==> config.mk <==
export PLATFORM = ihp-sg13g2
export DESIGN_NAME = reg_bank_arb
export DESIGN_NICKNAME = d
export VERILOG_FILES = /design/src/rtl/reg_bank_arb.sv
export SDC_FILE = /design/constraint.sdc
export NUM_CORES = 1
export LEC_CHECK = 0
export BUFFER_PORTS_ARGS = -buffer_cell sg13g2_buf_2
export CORE_MARGIN = 25
export CORE_UTILIZATION = 35
export DETAILED_ROUTE_END_ITERATION = 10
export PLACE_DENSITY = 0.63
export SYNTH_ARGS = -nofsm -noshare
export SYNTH_HDL_FRONTEND = slang
export SYNTH_SLANG_ARGS = --single-unit
==> constraint.sdc <==
create_clock -name clk -period 2 [get_ports clk]
set_input_delay 0.2 -clock clk [delete_from_list [all_inputs] [get_ports clk]]
set_output_delay 0.2 -clock clk [all_outputs]
set_load 0.005 [all_outputs]
==> src/rtl/reg_bank_arb.sv <==
// rtl/reg_bank_arb.sv - round-robin arbitrated register bank (optional REG_BANK_ARB_LOCK_EN adds a per-requester lock input)
module reg_bank_arb #(
    parameter int NR = 2,
    parameter int RN = 4,
    parameter int dw = 8,
    parameter int AW = 2
) (
    input  logic               clk,
    input  logic               rstn,
    input  logic [NR-1:0]      req,
    input  logic [NR-1:0]      we,
    input  logic [NR-1:0]      clr,
    input  logic [NR*AW-1:0]   addr,
    input  logic [NR*dw-1:0]   wdata,
`ifdef REG_BANK_ARB_LOCK_EN
    input  logic [NR-1:0]      lock,
`endif
    output logic [NR-1:0]      gnt,
    output logic [dw-1:0]      rdata,
    output logic               err,
    output logic [RN*dw-1:0]   bank
);

    localparam int IW = (NR > 1) ? $clog2(NR) : 1;

    typedef enum logic {
        IDLE = 1'b0,
        ACC  = 1'b1
    } state_t;

    state_t          state_q, state_d;
    logic [IW-1:0]   ptr_q, ptr_d;
    logic [IW-1:0]   win_q, win_d;
    logic [dw-1:0]   bank_q [RN];

`ifdef REG_BANK_ARB_LOCK_EN
    // While set, win_q is the lock owner and the only eligible requester.
    logic            locked_q, locked_d;
`endif

    logic [NR-1:0]   elig;
    logic            pick_found;
    logic [IW-1:0]   pick_idx;
    logic [IW-1:0]   cand;

    logic [AW-1:0]   acc_addr;
    logic            acc_we;
    logic            acc_clr;
    logic [dw-1:0]   acc_wdata;
    logic            addr_ok;
    logic [dw-1:0]   rd_sel;
    logic            do_write;
    logic [dw-1:0]   wr_val;

    // Requester index successor with wrap at NR-1.
    function automatic logic [IW-1:0] wrap_inc(input logic [IW-1:0] v);
        if (int'(v) == NR - 1) begin
            return '0;
        end
        return v + IW'(1);
    endfunction

    // Eligible requesters: everyone, or only the lock owner while locked.
    always_comb begin
        elig = req;
`ifdef REG_BANK_ARB_LOCK_EN
        if (locked_q) begin
            elig = req & (NR'(1) << win_q);
        end
`endif
    end

    // Round-robin pick: first eligible requester at or above ptr, wrapping.
    always_comb begin
        pick_found = 1'b0;
        pick_idx   = '0;
        cand       = ptr_q;
        for (int k = 0; k < NR; k++) begin
            if (!pick_found && elig[cand]) begin
                pick_found = 1'b1;
                pick_idx   = cand;
            end
            cand = wrap_inc(cand);
        end
    end

    // FSM state register.
    always_ff @(posedge clk or negedge rstn) begin
        if (!rstn) begin
            state_q <= IDLE;
        end else begin
            state_q <= state_d;
        end
    end

    // FSM next state: one arbitration cycle, one access cycle.
    always_comb begin
        state_d = state_q;
        case (state_q)
            IDLE:    if (pick_found) state_d = ACC;
            ACC:     state_d = IDLE;
            default: state_d = IDLE;
        endcase
    end

    // Decode of the winner's request fields, sampled live during ACC.
    always_comb begin
        acc_addr  = addr[win_q*AW +: AW];
        acc_we    = we[win_q];
        acc_clr   = clr[win_q];
        acc_wdata = wdata[win_q*dw +: dw];
        addr_ok   = ({1'b0, acc_addr} < (AW+1)'(RN));
        rd_sel    = '0;
        for (int r = 0; r < RN; r++) begin
            if (acc_addr == AW'(r)) begin
                rd_sel = bank_q[r];
            end
        end
        do_write  = (state_q == ACC) && acc_we && addr_ok;
        wr_val    = acc_clr ? '0 : acc_wdata;
    end

    // FSM outputs: strobe, read data and error exist only during ACC.
    always_comb begin
        gnt   = '0;
        rdata = '0;
        err   = 1'b0;
        if (state_q == ACC) begin
            gnt = NR'(1) << win_q;
            err = !addr_ok;
            if (!acc_we && addr_ok) begin
                rdata = rd_sel;
            end
        end
    end

    // Winner latch and pointer update; a locked completion keeps ptr in place.
    always_comb begin
        win_d = win_q;
        ptr_d = ptr_q;
`ifdef REG_BANK_ARB_LOCK_EN
        locked_d = locked_q;
`endif
        if (state_q == IDLE && pick_found) begin
            win_d = pick_idx;
        end
        if (state_q == ACC) begin
`ifdef REG_BANK_ARB_LOCK_EN
            locked_d = lock[win_q];
            if (!lock[win_q]) begin
                ptr_d = wrap_inc(win_q);
            end
`else
            ptr_d = wrap_inc(win_q);
`endif
        end
    end

    // Arbitration registers.
    always_ff @(posedge clk or negedge rstn) begin
        if (!rstn) begin
            win_q <= '0;
            ptr_q <= '0;
`ifdef REG_BANK_ARB_LOCK_EN
            locked_q <= 1'b0;
`endif
        end else begin
            win_q <= win_d;
            ptr_q <= ptr_d;
`ifdef REG_BANK_ARB_LOCK_EN
            locked_q <= locked_d;
`endif
        end
    end

    // Bank storage: written at the end of an in-range write access.
    always_ff @(posedge clk or negedge rstn) begin
        if (!rstn) begin
            for (int r = 0; r < RN; r++) begin
                bank_q[r] <= '0;
            end
        end else begin
            for (int r = 0; r < RN; r++) begin
                if (do_write && acc_addr == AW'(r)) begin
                    bank_q[r] <= wr_val;
                end
            end
        end
    end

    // Flatten the bank for the live-contents output.
    always_comb begin
        bank = '0;
        for (int r = 0; r < RN; r++) begin
            bank[r*dw +: dw] = bank_q[r];
        end
    end

endmodule

# == Yosys cells after proc, flatten, opt, wreduce, memory -nomap -nowiden ==
# Cells that the tools add are included.
# totals
inputBits,28
output_inout_bits,43
elab_cells,57
regBits,35
# classes
n_reduce_logical,9
n_addsub,2
shift,3
bitwise,1
mux,29
n_lt_le_gt_ge,3
n_eq_ne,3
# ops
cell,count
two-way mux 8 bit,7
two-way mux 1 bit,20
variable part select 16 x 5 -> 8 bit,1
logical AND 1 bit,7
less-than comparator 1 x 2 -> 1 bit (second input constant),3
equality test 2 bit (second input constant),2
variable part select 4 x 3 -> 2 bit,1
adder 1 bit (second input constant),2
equality test 2 x 1 -> 1 bit (second input constant),1
zero test 2 bit,1
two-way mux 2 bit,1
case mux 1 bit (2 select lines),1
<< shifter 1 x 1 -> 2 bit (first input constant),1
zero test 1 bit,1
NOT 1 bit,1

# == Depth between registers and ports, before layout ==
# Gate-level depths: netlist (run 1).
# depth
word_depth,8
ltp_mapped,7
mapped_depth_nobuf,4

# == Worst setup path before layout (run 1) ==
# Ideal clock, no wire load.
# synth_path
path_type,register to register
startpoint,register win_q
endpoint,"register bank_q, in the netlist bank[16]"
setup_slack_ns,0.967
setup_ns,0.122
path_stages_with_launch,8
period_less_slack_ns,1.033
arrival_time_ns,0.911
n_path_buf,3
required_time_ns,1.878
path_cell_list,dfrbpq_1 > buf_8 > nand3b_1 > o21ai_1 > buf_2 > nor2b_2 > buf_8 > mux2_1
# synth_via
elab_chain_cells,4
# synth_lines
element,line,rtl
from (decl),33,"logic [IW-1:0] win_q, win_d;"
from (signal assigned),168,win_q <= win_d;
branches (longest 4 deep; another with variable part select 16 x 5 -> 8 bit),n/a,
"to (signal, indexed assignment)",185,bank_q[r] <= wr_val;
to (decl),34,logic [dw-1:0] bank_q [RN];
# Several ways; the timed one is not identified. The select of a mux whose other input is x is not followed.
# A chain may end at the register's enable or synchronous reset.

# == Final worst setup path (run 1) ==
# layout_path
startpoint,register win_q
endpoint,output rdata[6]
# layout_via
elab_chain_cells,8
# layout_lines
element,line,rtl
variable part select 4 x 3 -> 2 bit,108,acc_addr = addr[win_q*AW +: AW];
zero test 2 bit,115,if (acc_addr == AW'(r)) begin
two-way mux 8 bit (4 in a row),115,
two-way mux 8 bit *,131,if (!acc_we && addr_ok) begin
two-way mux 8 bit *,128,if (state_q == ACC) begin
to (decl),19,"output logic [dw-1:0] rdata,"
# Mark *: on every way between the ends. The rest lies on a longest branch, timed or not. The select of a mux whose other input is x is not followed.

==> metrics, run 1 <==
status complete, no violations; n_taps 0; crit path launch type register; Min Hold Slack 0.1573 ns; Area Growth Syn to Fin 22.54%; Worst Hold Class input pin to register; Final min period 1.619 ns; final worst-path cycle share 80.97%; Die H 145.2 µm; root buffer cell buf_4; CTS clk-pin slew, worst paths 0.04 ns; initial antenna violation count 0; global route overflow 0; Syn Nets 187; clock skew 0.004771 ns; CTS tree done; DRT Pass-1 Iters 4; Clk Latency, worst-skew pair 0.23 ns; DR iter-0 viols 94; Metal4 wire length 125 µm; drt drc 0; CP required 1.80 ns; max-slew violations 0; Final #Nets 268; Routed Metal3 length 3889 µm; top cell type by total area after synthesis dfrbpq_1; Total Wirelength 8158 µm; PnR Total Power 2.304 mW; clock sink count 35; commonest non-fill, non-tap cell in the layout buf_2; largest net degree at the start of global routing 9; Antenna Nets Post-Route 0; Slew headroom 83.72%; Finished Core Util 45.30%; # H-tree levels 3; Synth top area share 54.07%; WL/cell 33.57 µm; CP Data Arrival Time 1.42 ns; worst vdd ir 4.463 mV; post-DR vias/cell 5.860; Ports 71; pwr dens 592.9 mW/mm²; detailed-route via count 1424; global-route wire length before repair 12060 µm; final hold violation count 0; post-synthesis cell type count 23; synthesized instance count 159; sequential area share after synthesis 54.07%; row cnt 24; post-CTS resize count 0; Starting Density 36.97%; die area 0.02108 mm²; number of synthesis warnings 1; Max-Cap Viols 0; GPL Wtd Cong 0.5259; synth top area cells dfrbpq_1 54%, mux2_1 18%, a22oi_1 5.5%; layout cell share with drive strength beyond 1 32.51%; Setup TNS Final 0 ns; pins over their fanout limit 0; setup repair bufs after CTS 0; Core ar. 0.008578 mm²; ant diodes 0; Mean Syn Cell Area 19.95 µm²; Worst Setup Path Type register to output port; # hold bufs at CTS 0; Final setup violation count 0; Max Clk Rate 0.6175 GHz; GR Util All Layers 5.399%; RSZ-0062 raised after global routing false; commonest non-fill, non-tap cells in the layout 69 x buf_2, 35 x dfrbpq_1, 32 x mux2_1; Chip Width 145.2 µm; Yosys reg bits 35; CTS Buf Count 9; vias in the first global route 1552; Leak 313.2 nW; Crit Path Max Fanout 6; Final HPWL DP 6332 µm; cell area after synthesis 0.003172 mm²; CP Capture Type output port; input/output buffers 69; Longest Clk Path Bufs 2; WL Metal2 4144 µm; Slew @ Worst Pin 0.4083 ns
==> layer usage <==
layer | part of all wire [%] | vias to the layer above | global-route usage, %
Metal5 | 0 | - | 0
Metal2 | 51 | 652 | 13.08
Metal3 | 48 | 18 | 8.954
Metal4 | 1.5 | 0 | 0
Metal1 | - | 754 | -
==> report_power, final <==
part / switching, mW / internal (mW) / total [mW]
registers: 0.127 / 1.29 / 1.42
clock network: 0.174 / 0.172 / 0.347
logic: 0.234 / 0.307 / 0.540
total: 0.535 / 1.77 / 2.30
==> cell usage after synthesis <==
| master | number |
|---|---|
| dfrbpq_1 | 35 |
| mux2_1 | 32 |
| a22oi_1 | 16 |
| o21ai_1 | 12 |
| a21oi_1 | 10 |
| inv_1 | 10 |
| nand2_1 | 9 |
| nor2_1 | 6 |
| buf_2 | 3 |
| buf_4 | 3 |
| buf_8 | 3 |
| nand2b_1 | 3 |
| nor2b_1 | 3 |
| a21o_1 | 2 |
| and2_1 | 2 |
| buf_1 | 2 |
| nand3b_1 | 2 |
| nand3_1 | 1 |
| nor2b_2 | 1 |
| nor3_1 | 1 |
| or2_1 | 1 |
| or3_1 | 1 |
| tielo | 1 |
==> cells by family (layout without fill, tap and decap cells) <==
group / Yosys count / after routing / share of synthesized area, %
AO/OA/AOI/OAI: 40 / 40 / 12.57
multiplexers: 32 / 32 / 18.31
AND/OR/NAND/NOR: 30 / 30 / 8.182
other: 1 / 1 / 0.2289
buffers and inverters: 21 / 105 / 6.637
flip-flops: 35 / 35 / 54.07
==> worst paths after layout <==
path | slack (ns) | start | to | cells past startpoint
max | 0.38 | win_q | rdata[6] | 7
min reg2reg | 0.30 | state_q | state_q | 1
min | 0.16 | req[1] | state_q | 3
max reg2reg | 0.60 | win_q | bank[31] | 5
max in group asynchronous | 1.22 | rstn | bank[31] | 3
min in group asynchronous | 0.21 | rstn | bank[17] | 1
==> registers in the layout (all words and copies together), names as in the netlist <==
signal / count
win_q: 1
ptr_q: 1
state_q: 1
bank: 32
==> worst max-delay path: stages (launching register included) <==
cell and delay [ns]:
dfrbpq_1 0.21, buf_1 0.12, nand2b_1 0.11, o21ai_1 0.24, buf_1 0.22, a22oi_1 0.09
a21oi_1 0.09, buf_2 0.10
==> per-stage QoR <==
stage          area [µm²]  instances  setup slack [ns]
6_report             3886        243            0.3805
5_1_grt              3886        243            0.1930
4_1_cts              3886        243            0.3699
3_5_place_dp         3729        229            0.5914
3_3_place_gp         3729        229            0.6712
2_1_floorplan        3172        159            0.9669
==> area by class of cell <==
class / count / area (µm²)
Inverter: 10 / 54.43
Sequential cell: 35 / 1715
Clock inverter: 5 / 27.22
Timing Repair Buffer: 81 / 713.1
Clock buffer: 9 / 130.6
Fill cell: 525 / 4692
Tie cell: 1 / 7.258
Multi-Input combinational cell: 102 / 1239
(Power assumes the default switching activity.)
==> run 2, diff against run 1 <==
Settings changed: ABC_AREA set to 1, PLACE_DENSITY 0.63 to 0.61.
Clock period 2 ns to 1.6 ns, I/O delays scaled along.
==> metrics, run 2 <==
Area Growth Syn to Fin 23.96%; CTS clk-pin slew, worst paths 0.04 ns (about the same); GPL Wtd Cong 0.5395 (+2.6%); pwr dens 715.2 mW/mm² (+21%); critical path's largest stage delay 0.30 ns (+0.06 ns); worst setup path start win_q; n_taps 0 (unchanged); die area 0.02295 mm² (+8.9%); Synth top area share 47.56% (-6.5 points); Worst R2R Setup Slack 0.26 ns (-0.34 ns); Worst Setup EP rdata[5]; number of flip-flops in the largest register 32 (unchanged); Syn Nets 300 (+60%); synth top area cells dfrbpq_1 48%, nand2_1 14%, o21ai_1 8.6%; synthesized instance count 272 (+71%); pins over their fanout limit 0 (unchanged); switching part of the total 27.31% (+4.1 points); Antenna Nets Post-Route 0 (unchanged); post-DR vias/cell 5.283 (-9.8%); largest net degree at the start of global routing 9 (unchanged); Post-synth top flop dfrbpq_1; ant diodes 0 (unchanged); clock sink count 35 (unchanged); clock skew 0.005292 ns (+0.0005207 ns); vias in the first global route 1953 (+26%); root buffer cell buf_4; setup ws final 0.1704 ns (-0.2101 ns); DRT Pass-1 Iters 4 (unchanged); final hold violation count 0 (unchanged); CTS Buf Count 9 (unchanged); Reg area 0.001716 mm² (+0.11%); layout filler cell count 649 (+24%); layout cell share with drive strength beyond 1 24.80% (-7.7 points); Clk network pwr share 13.2% (-1.8 points); Crit Path Max Fanout 8 (+2); Seq pwr share 58.4% (-3.1 points); initial antenna violation count 0 (unchanged); Ports 71 (unchanged); row cnt 26 (+8.3%); CP required 1.44 ns (-0.36 ns); Longest Clk Path Bufs 2 (unchanged); worst vdd ir 8.255 mV (+85%); Max-Cap Viols 0 (unchanged); sequential area share after synthesis 47.56% (-6.5 points); post-synthesis cell type count 17 (-26%); Chip Width 151.5 µm (+4.3%); RSZ-0062 raised after global routing false; Final setup violation count 0 (unchanged); Pint 2.323 mW (+31%); Total Wirelength 9291 µm (+14%); Clk Latency, worst-skew pair 0.22 ns (about the same); number of synthesis warnings 1 (unchanged); Starting Density 36.39% (-0.58 points); Crit path max-delay family simple AND/OR/NAND/NOR gates; Final min period 1.430 ns; cell area after synthesis 0.003605 mm² (+14%); commonest non-fill, non-tap cells in the layout 70 x buf_2, 68 x nand2_1, 45 x inv_1; drt drc 0 (unchanged); detailed-route via count 1960 (+38%); Slew headroom 85.78% (+2.1 points); Final HPWL DP 7702 µm (+22%); input/output buffers 69 (unchanged); Mean Syn Cell Area 13.25 µm² (-34%); Worst Setup Path Type register to output port; global-route wire length before repair 13830 µm (+15%); worst path cell trace buf_1 -> o21ai_1 -> nor2_1 -> nor2b_1 -> buf_2; cell with the most instances after synthesis nand2_1; global route overflow 0 (unchanged); Post-Place Worst Slack 0.2417 ns (-0.3497 ns); Slew @ Worst Pin 0.3566 ns (-0.05166 ns); max-slew violations 0 (unchanged); Setup TNS Final 0 ns (unchanged); top cell type by total area after synthesis dfrbpq_1; status complete, no violations; Final #Nets 396 (+48%); Core ar. 0.009907 mm² (+15%); CTS tree done; Net Sw Power 872.8 µW (+63%); Max Clk Rate 0.6995 GHz; Combinational Power Share 28.3% (+4.8 points); DR iter-0 viols 103 (+9.6%); GR Util All Layers 5.505% (+0.11 points); commonest non-fill, non-tap cell in the layout buf_2; multi-input logic area 0.001535 mm² (+24%); Critical-path top delay cell nor2_1; R2R depth 8 (+3); Worst Hold Class input pin to register; Crit path depth 5 (-2); # hold bufs at CTS 0 (unchanged); CP Capture Type output port; commonest cells in the netlist 68 x nand2_1, 40 x inv_1, 35 x dfrbpq_1; Leak 353.7 nW (+13%); # H-tree levels 3 (unchanged); crit path buf inv count 2 (-1); Die H 151.5 µm (+4.3%); CP Data Arrival Time 1.27 ns (-0.15 ns); WL/cell 25.04 µm (-25%); final worst-path cycle share 89.35%; worst r2r src win_q; Yosys reg bits 35 (unchanged); crit path launch type register; Critical R2R Capture bank[28]
-- run 2: changes by cell type in the layout (fill, tap and decap cells not counted), sizes merged, moves of 14 or more --
cell	change
nand3	+24
nand2	+63
buf	+14
nor2	+21
inv	+32
a22oi	-16
mux2	-31
o21ai	+22
-- run 2: power by group through the flow --
stage          clock network [mW]  logic [mW]  registers (mW)
5_1_grt                     0.466        1.02            1.92
6_report                    0.423       0.905            1.87
2_1_floorplan                   0       0.458            1.83
3_3_place_gp                    0       0.916            1.89
4_1_cts                     0.427       0.932            1.88
3_5_place_dp                    0       0.929            1.89
-- run 2: how the worst min path moves through the flow --
stage | cells past startpoint | from | slack (ns) | endpoint
after floorplan | 0 | rstn | 0.26 | bank[0]
after global placement | 2 | ptr_q | 0.29 | ptr_q
after detailed placement | 2 | ptr_q | 0.29 | ptr_q
after CTS | 3 | req[1] | 0.11 | win_q
after global routing | 3 | req[1] | 0.1 | win_q
final | 3 | req[1] | 0.11 | win_q
-- run 2: kinds of logic after synthesis --
logic type,Yosys count,synth area share [%]
AND/OR/NAND/NOR,140,31.25
buffers and inverters,52,9.663
AO/OA/AOI/OAI,43,10.82
flip-flops,35,47.56
multiplexers,1,0.5033
other,1,0.2013
-- run 2: metal layers --
| layer | share of wire, % | global-route usage, % | routed length (µm) | up-vias |
|---|---|---|---|---|
| Metal1 | - | - | - | 1065 |
| Metal2 | 55 | 14.53 | 5143 | 859 |
| Metal3 | 42 | 8.212 | 3948 | 36 |
| Metal4 | 2.2 | 0 | 200 | 0 |
| Metal5 | 0 | 0 | 0 | - |
-- run 2: stage by stage --
step                power, mW  area (µm²)  std cells  util, %  hold WS, ns
finish                  3.196        4469        371    45.11       0.1129
global route            3.408        4469        371    45.11      0.09746
CTS                     3.237        4467        371    45.09       0.1056
detailed placement      2.819        4309        357    43.50       0.2949
global placement        2.802        4309        357    43.50       0.2899
floorplan               2.286        3605        272        -       0.2570
-- run 2: final cells by class --
type / instances / area share, %
inverters: 42 / 5.278
repair buffers: 95 / 18.27
flip-flops and latches: 35 / 38.41
clock inverters: 5 / 0.6090
tie cells: 1 / 0.1624
multi-input cells: 184 / 34.35
clock buffers: 9 / 2.923
-- run 2: repair_timing --
item,4_1_cts,5_1_grt
setup endpoints to repair,0,4
setup buffers,0,0
gates resized for setup,0,1
-- run 2: tightest hold or removal path, cell delays in order --
cell     delay [ns]
buf_2          0.06
nand3_1        0.05
o21ai_1        0.04
==> run 3, diff against run 2 <==
Settings changed: CELL_PAD_IN_SITES_DETAIL_PLACEMENT set to 0, CELL_PAD_IN_SITES_GLOBAL_PLACEMENT set to 1, CTS_BUF_LIST set to sg13g2_buf_4, PLACE_DENSITY 0.61 to 0.78, SLEW_MARGIN set to 20.
==> metrics, run 3 (same netlist as run 2, synthesis figures left out) <==
status complete, no violations; ant diodes 0 (unchanged); CP Data Arrival Time 1.28 ns (about the same); max-slew violations 0 (unchanged); CTS clk-pin slew, worst paths 0.04 ns (about the same); post-CTS resize count 0 (unchanged); Starting Density 36.39% (unchanged); clock sink count 35 (unchanged); Final #Nets 394 (-0.51%); Clk Latency, worst-skew pair 0.22 ns (about the same); row cnt 26 (unchanged); final hold violation count 0 (unchanged); pwr dens 716.8 mW/mm² (+0.23%); Area Growth Syn to Fin 23.70%; Worst Hold Class input pin to register; final worst-path cycle share 89.77% (+0.42 points); die area 0.02295 mm² (unchanged); input/output buffers 69 (unchanged); Crit Path Max Fanout 8 (unchanged); GR Util All Layers 5.675% (+0.17 points); GPL Wtd Cong 0.5119 (-5.1%); Final min period 1.436 ns (+0.006676 ns); n_taps 0 (unchanged); layout cell share with drive strength beyond 1 25.75% (+0.95 points); # hold bufs at CTS 0 (unchanged); DR iter-0 viols 117 (+14%); pins over their fanout limit 0 (unchanged); clock skew 0.002758 ns (-0.002534 ns); # H-tree levels 3 (unchanged); Setup TNS Final 0 ns (unchanged); Worst R2R Setup Slack 0.26 ns (about the same); Post-Layout Cell Count 369 (-0.54%); global route overflow 0 (unchanged); root buffer cell buf_4; crit path launch type register; Placed Instances 355 (-0.56%); Leak 350.5 nW (-0.89%); WL/cell 25.46 µm (+1.6%); post-route cell area 0.004460 mm² (-0.20%); Core ar. 0.009907 mm² (unchanged); worst vdd ir 8.219 mV (-0.44%); Ports 71 (unchanged); Total Wirelength 9393 µm (+1.1%); post-DR vias/cell 5.390 (+2.0%); DRT Pass-1 Iters 4 (unchanged); Antenna Nets Post-Route 0 (unchanged); number of flip-flops in the largest register 32 (unchanged); CTS tree done; drt drc 0 (unchanged); Slew headroom 87.50% (+1.7 points); CTS Buf Count 9 (unchanged); CP required 1.44 ns (about the same); Longest Clk Path Bufs 2 (unchanged); Post-DP Area 0.004297 mm² (-0.29%); detailed-route via count 1989 (+1.5%); commonest non-fill, non-tap cell in the layout buf_2; Slew @ Worst Pin 0.3135 ns (-0.04307 ns); Final setup violation count 0 (unchanged); Die H 151.5 µm (unchanged); Max Clk Rate 0.6963 GHz (-0.46%); initial antenna violation count 0 (unchanged); RSZ-0062 raised after global routing false; Worst Setup Path Type register to output port; global-route wire length before repair 14310 µm (+3.5%); Chip Width 151.5 µm (unchanged); commonest non-fill, non-tap cells in the layout 73 x buf_2, 68 x nand2_1, 45 x inv_1; vias in the first global route 2065 (+5.7%); largest net degree at the start of global routing 9 (unchanged); Final HPWL DP 7629 µm (-0.95%); Max-Cap Viols 0 (unchanged); setup repair bufs after CTS 0 (unchanged); CP Capture Type output port
-- run 3: worst paths after layout --
check,startpoint,end,cells past startpoint
max,win_q,rdata[7],10
min,req[1],win_q,3
max reg2reg,win_q,bank[23],6
min reg2reg,ptr_q,ptr_q,2
max in group asynchronous,rstn,bank[13],3
min in group asynchronous,rstn,bank[23],1
-- run 3: metrics by stage --
step                      hold slack, ns  utilization, %  power (mW)  setup WS [ns]
final                             0.1131           45.02       3.197         0.1637
after global routing              0.1119           45.02       3.427       0.001836
after CTS                         0.1038           44.96       3.242        0.02443
after detailed placement          0.2920           43.37       2.815         0.1952
after global placement            0.2906           43.37       2.801         0.2417
after floorplan                   0.2570               -       2.286         0.5483
-- run 3: where the power goes --
group / switching (mW) / total, mW / internal (mW)
combinational: 0.473 / 0.905 / 0.432
clock: 0.209 / 0.425 / 0.215
sequential: 0.190 / 1.87 / 1.68
total: 0.872 / 3.20 / 2.32
-- run 3: final cells by class --
class | instances | area [µm²]
inverter | 42 | 235.9
timing repair buffer | 93 | 807.4
clock inverter | 5 | 27.22
tie | 1 | 7.258
multi-input combinational | 184 | 1535
fill | 660 | 5447
sequential | 35 | 1716
clock buffer | 9 | 130.6
-- run 3: metal layers --
layer,up-vias,GRT usage (%),wire length (µm)
Metal5,-,0,0
Metal4,0,0,213
Metal3,29,9.035,4260
Metal2,898,14.24,4919
Metal1,1062,-,-
-- run 3: worst max-delay path, cell delays in order (launching register included) --
cell and delay (ns):
dfrbpq_2 0.23, inv_4 0.04, nand2_1 0.06, nand2_2 0.09, buf_2 0.15, buf_1 0.13, nand3_1 0.12, nand2_1 0.06
nor2_1 0.03, nor2b_1 0.05, buf_2 0.08
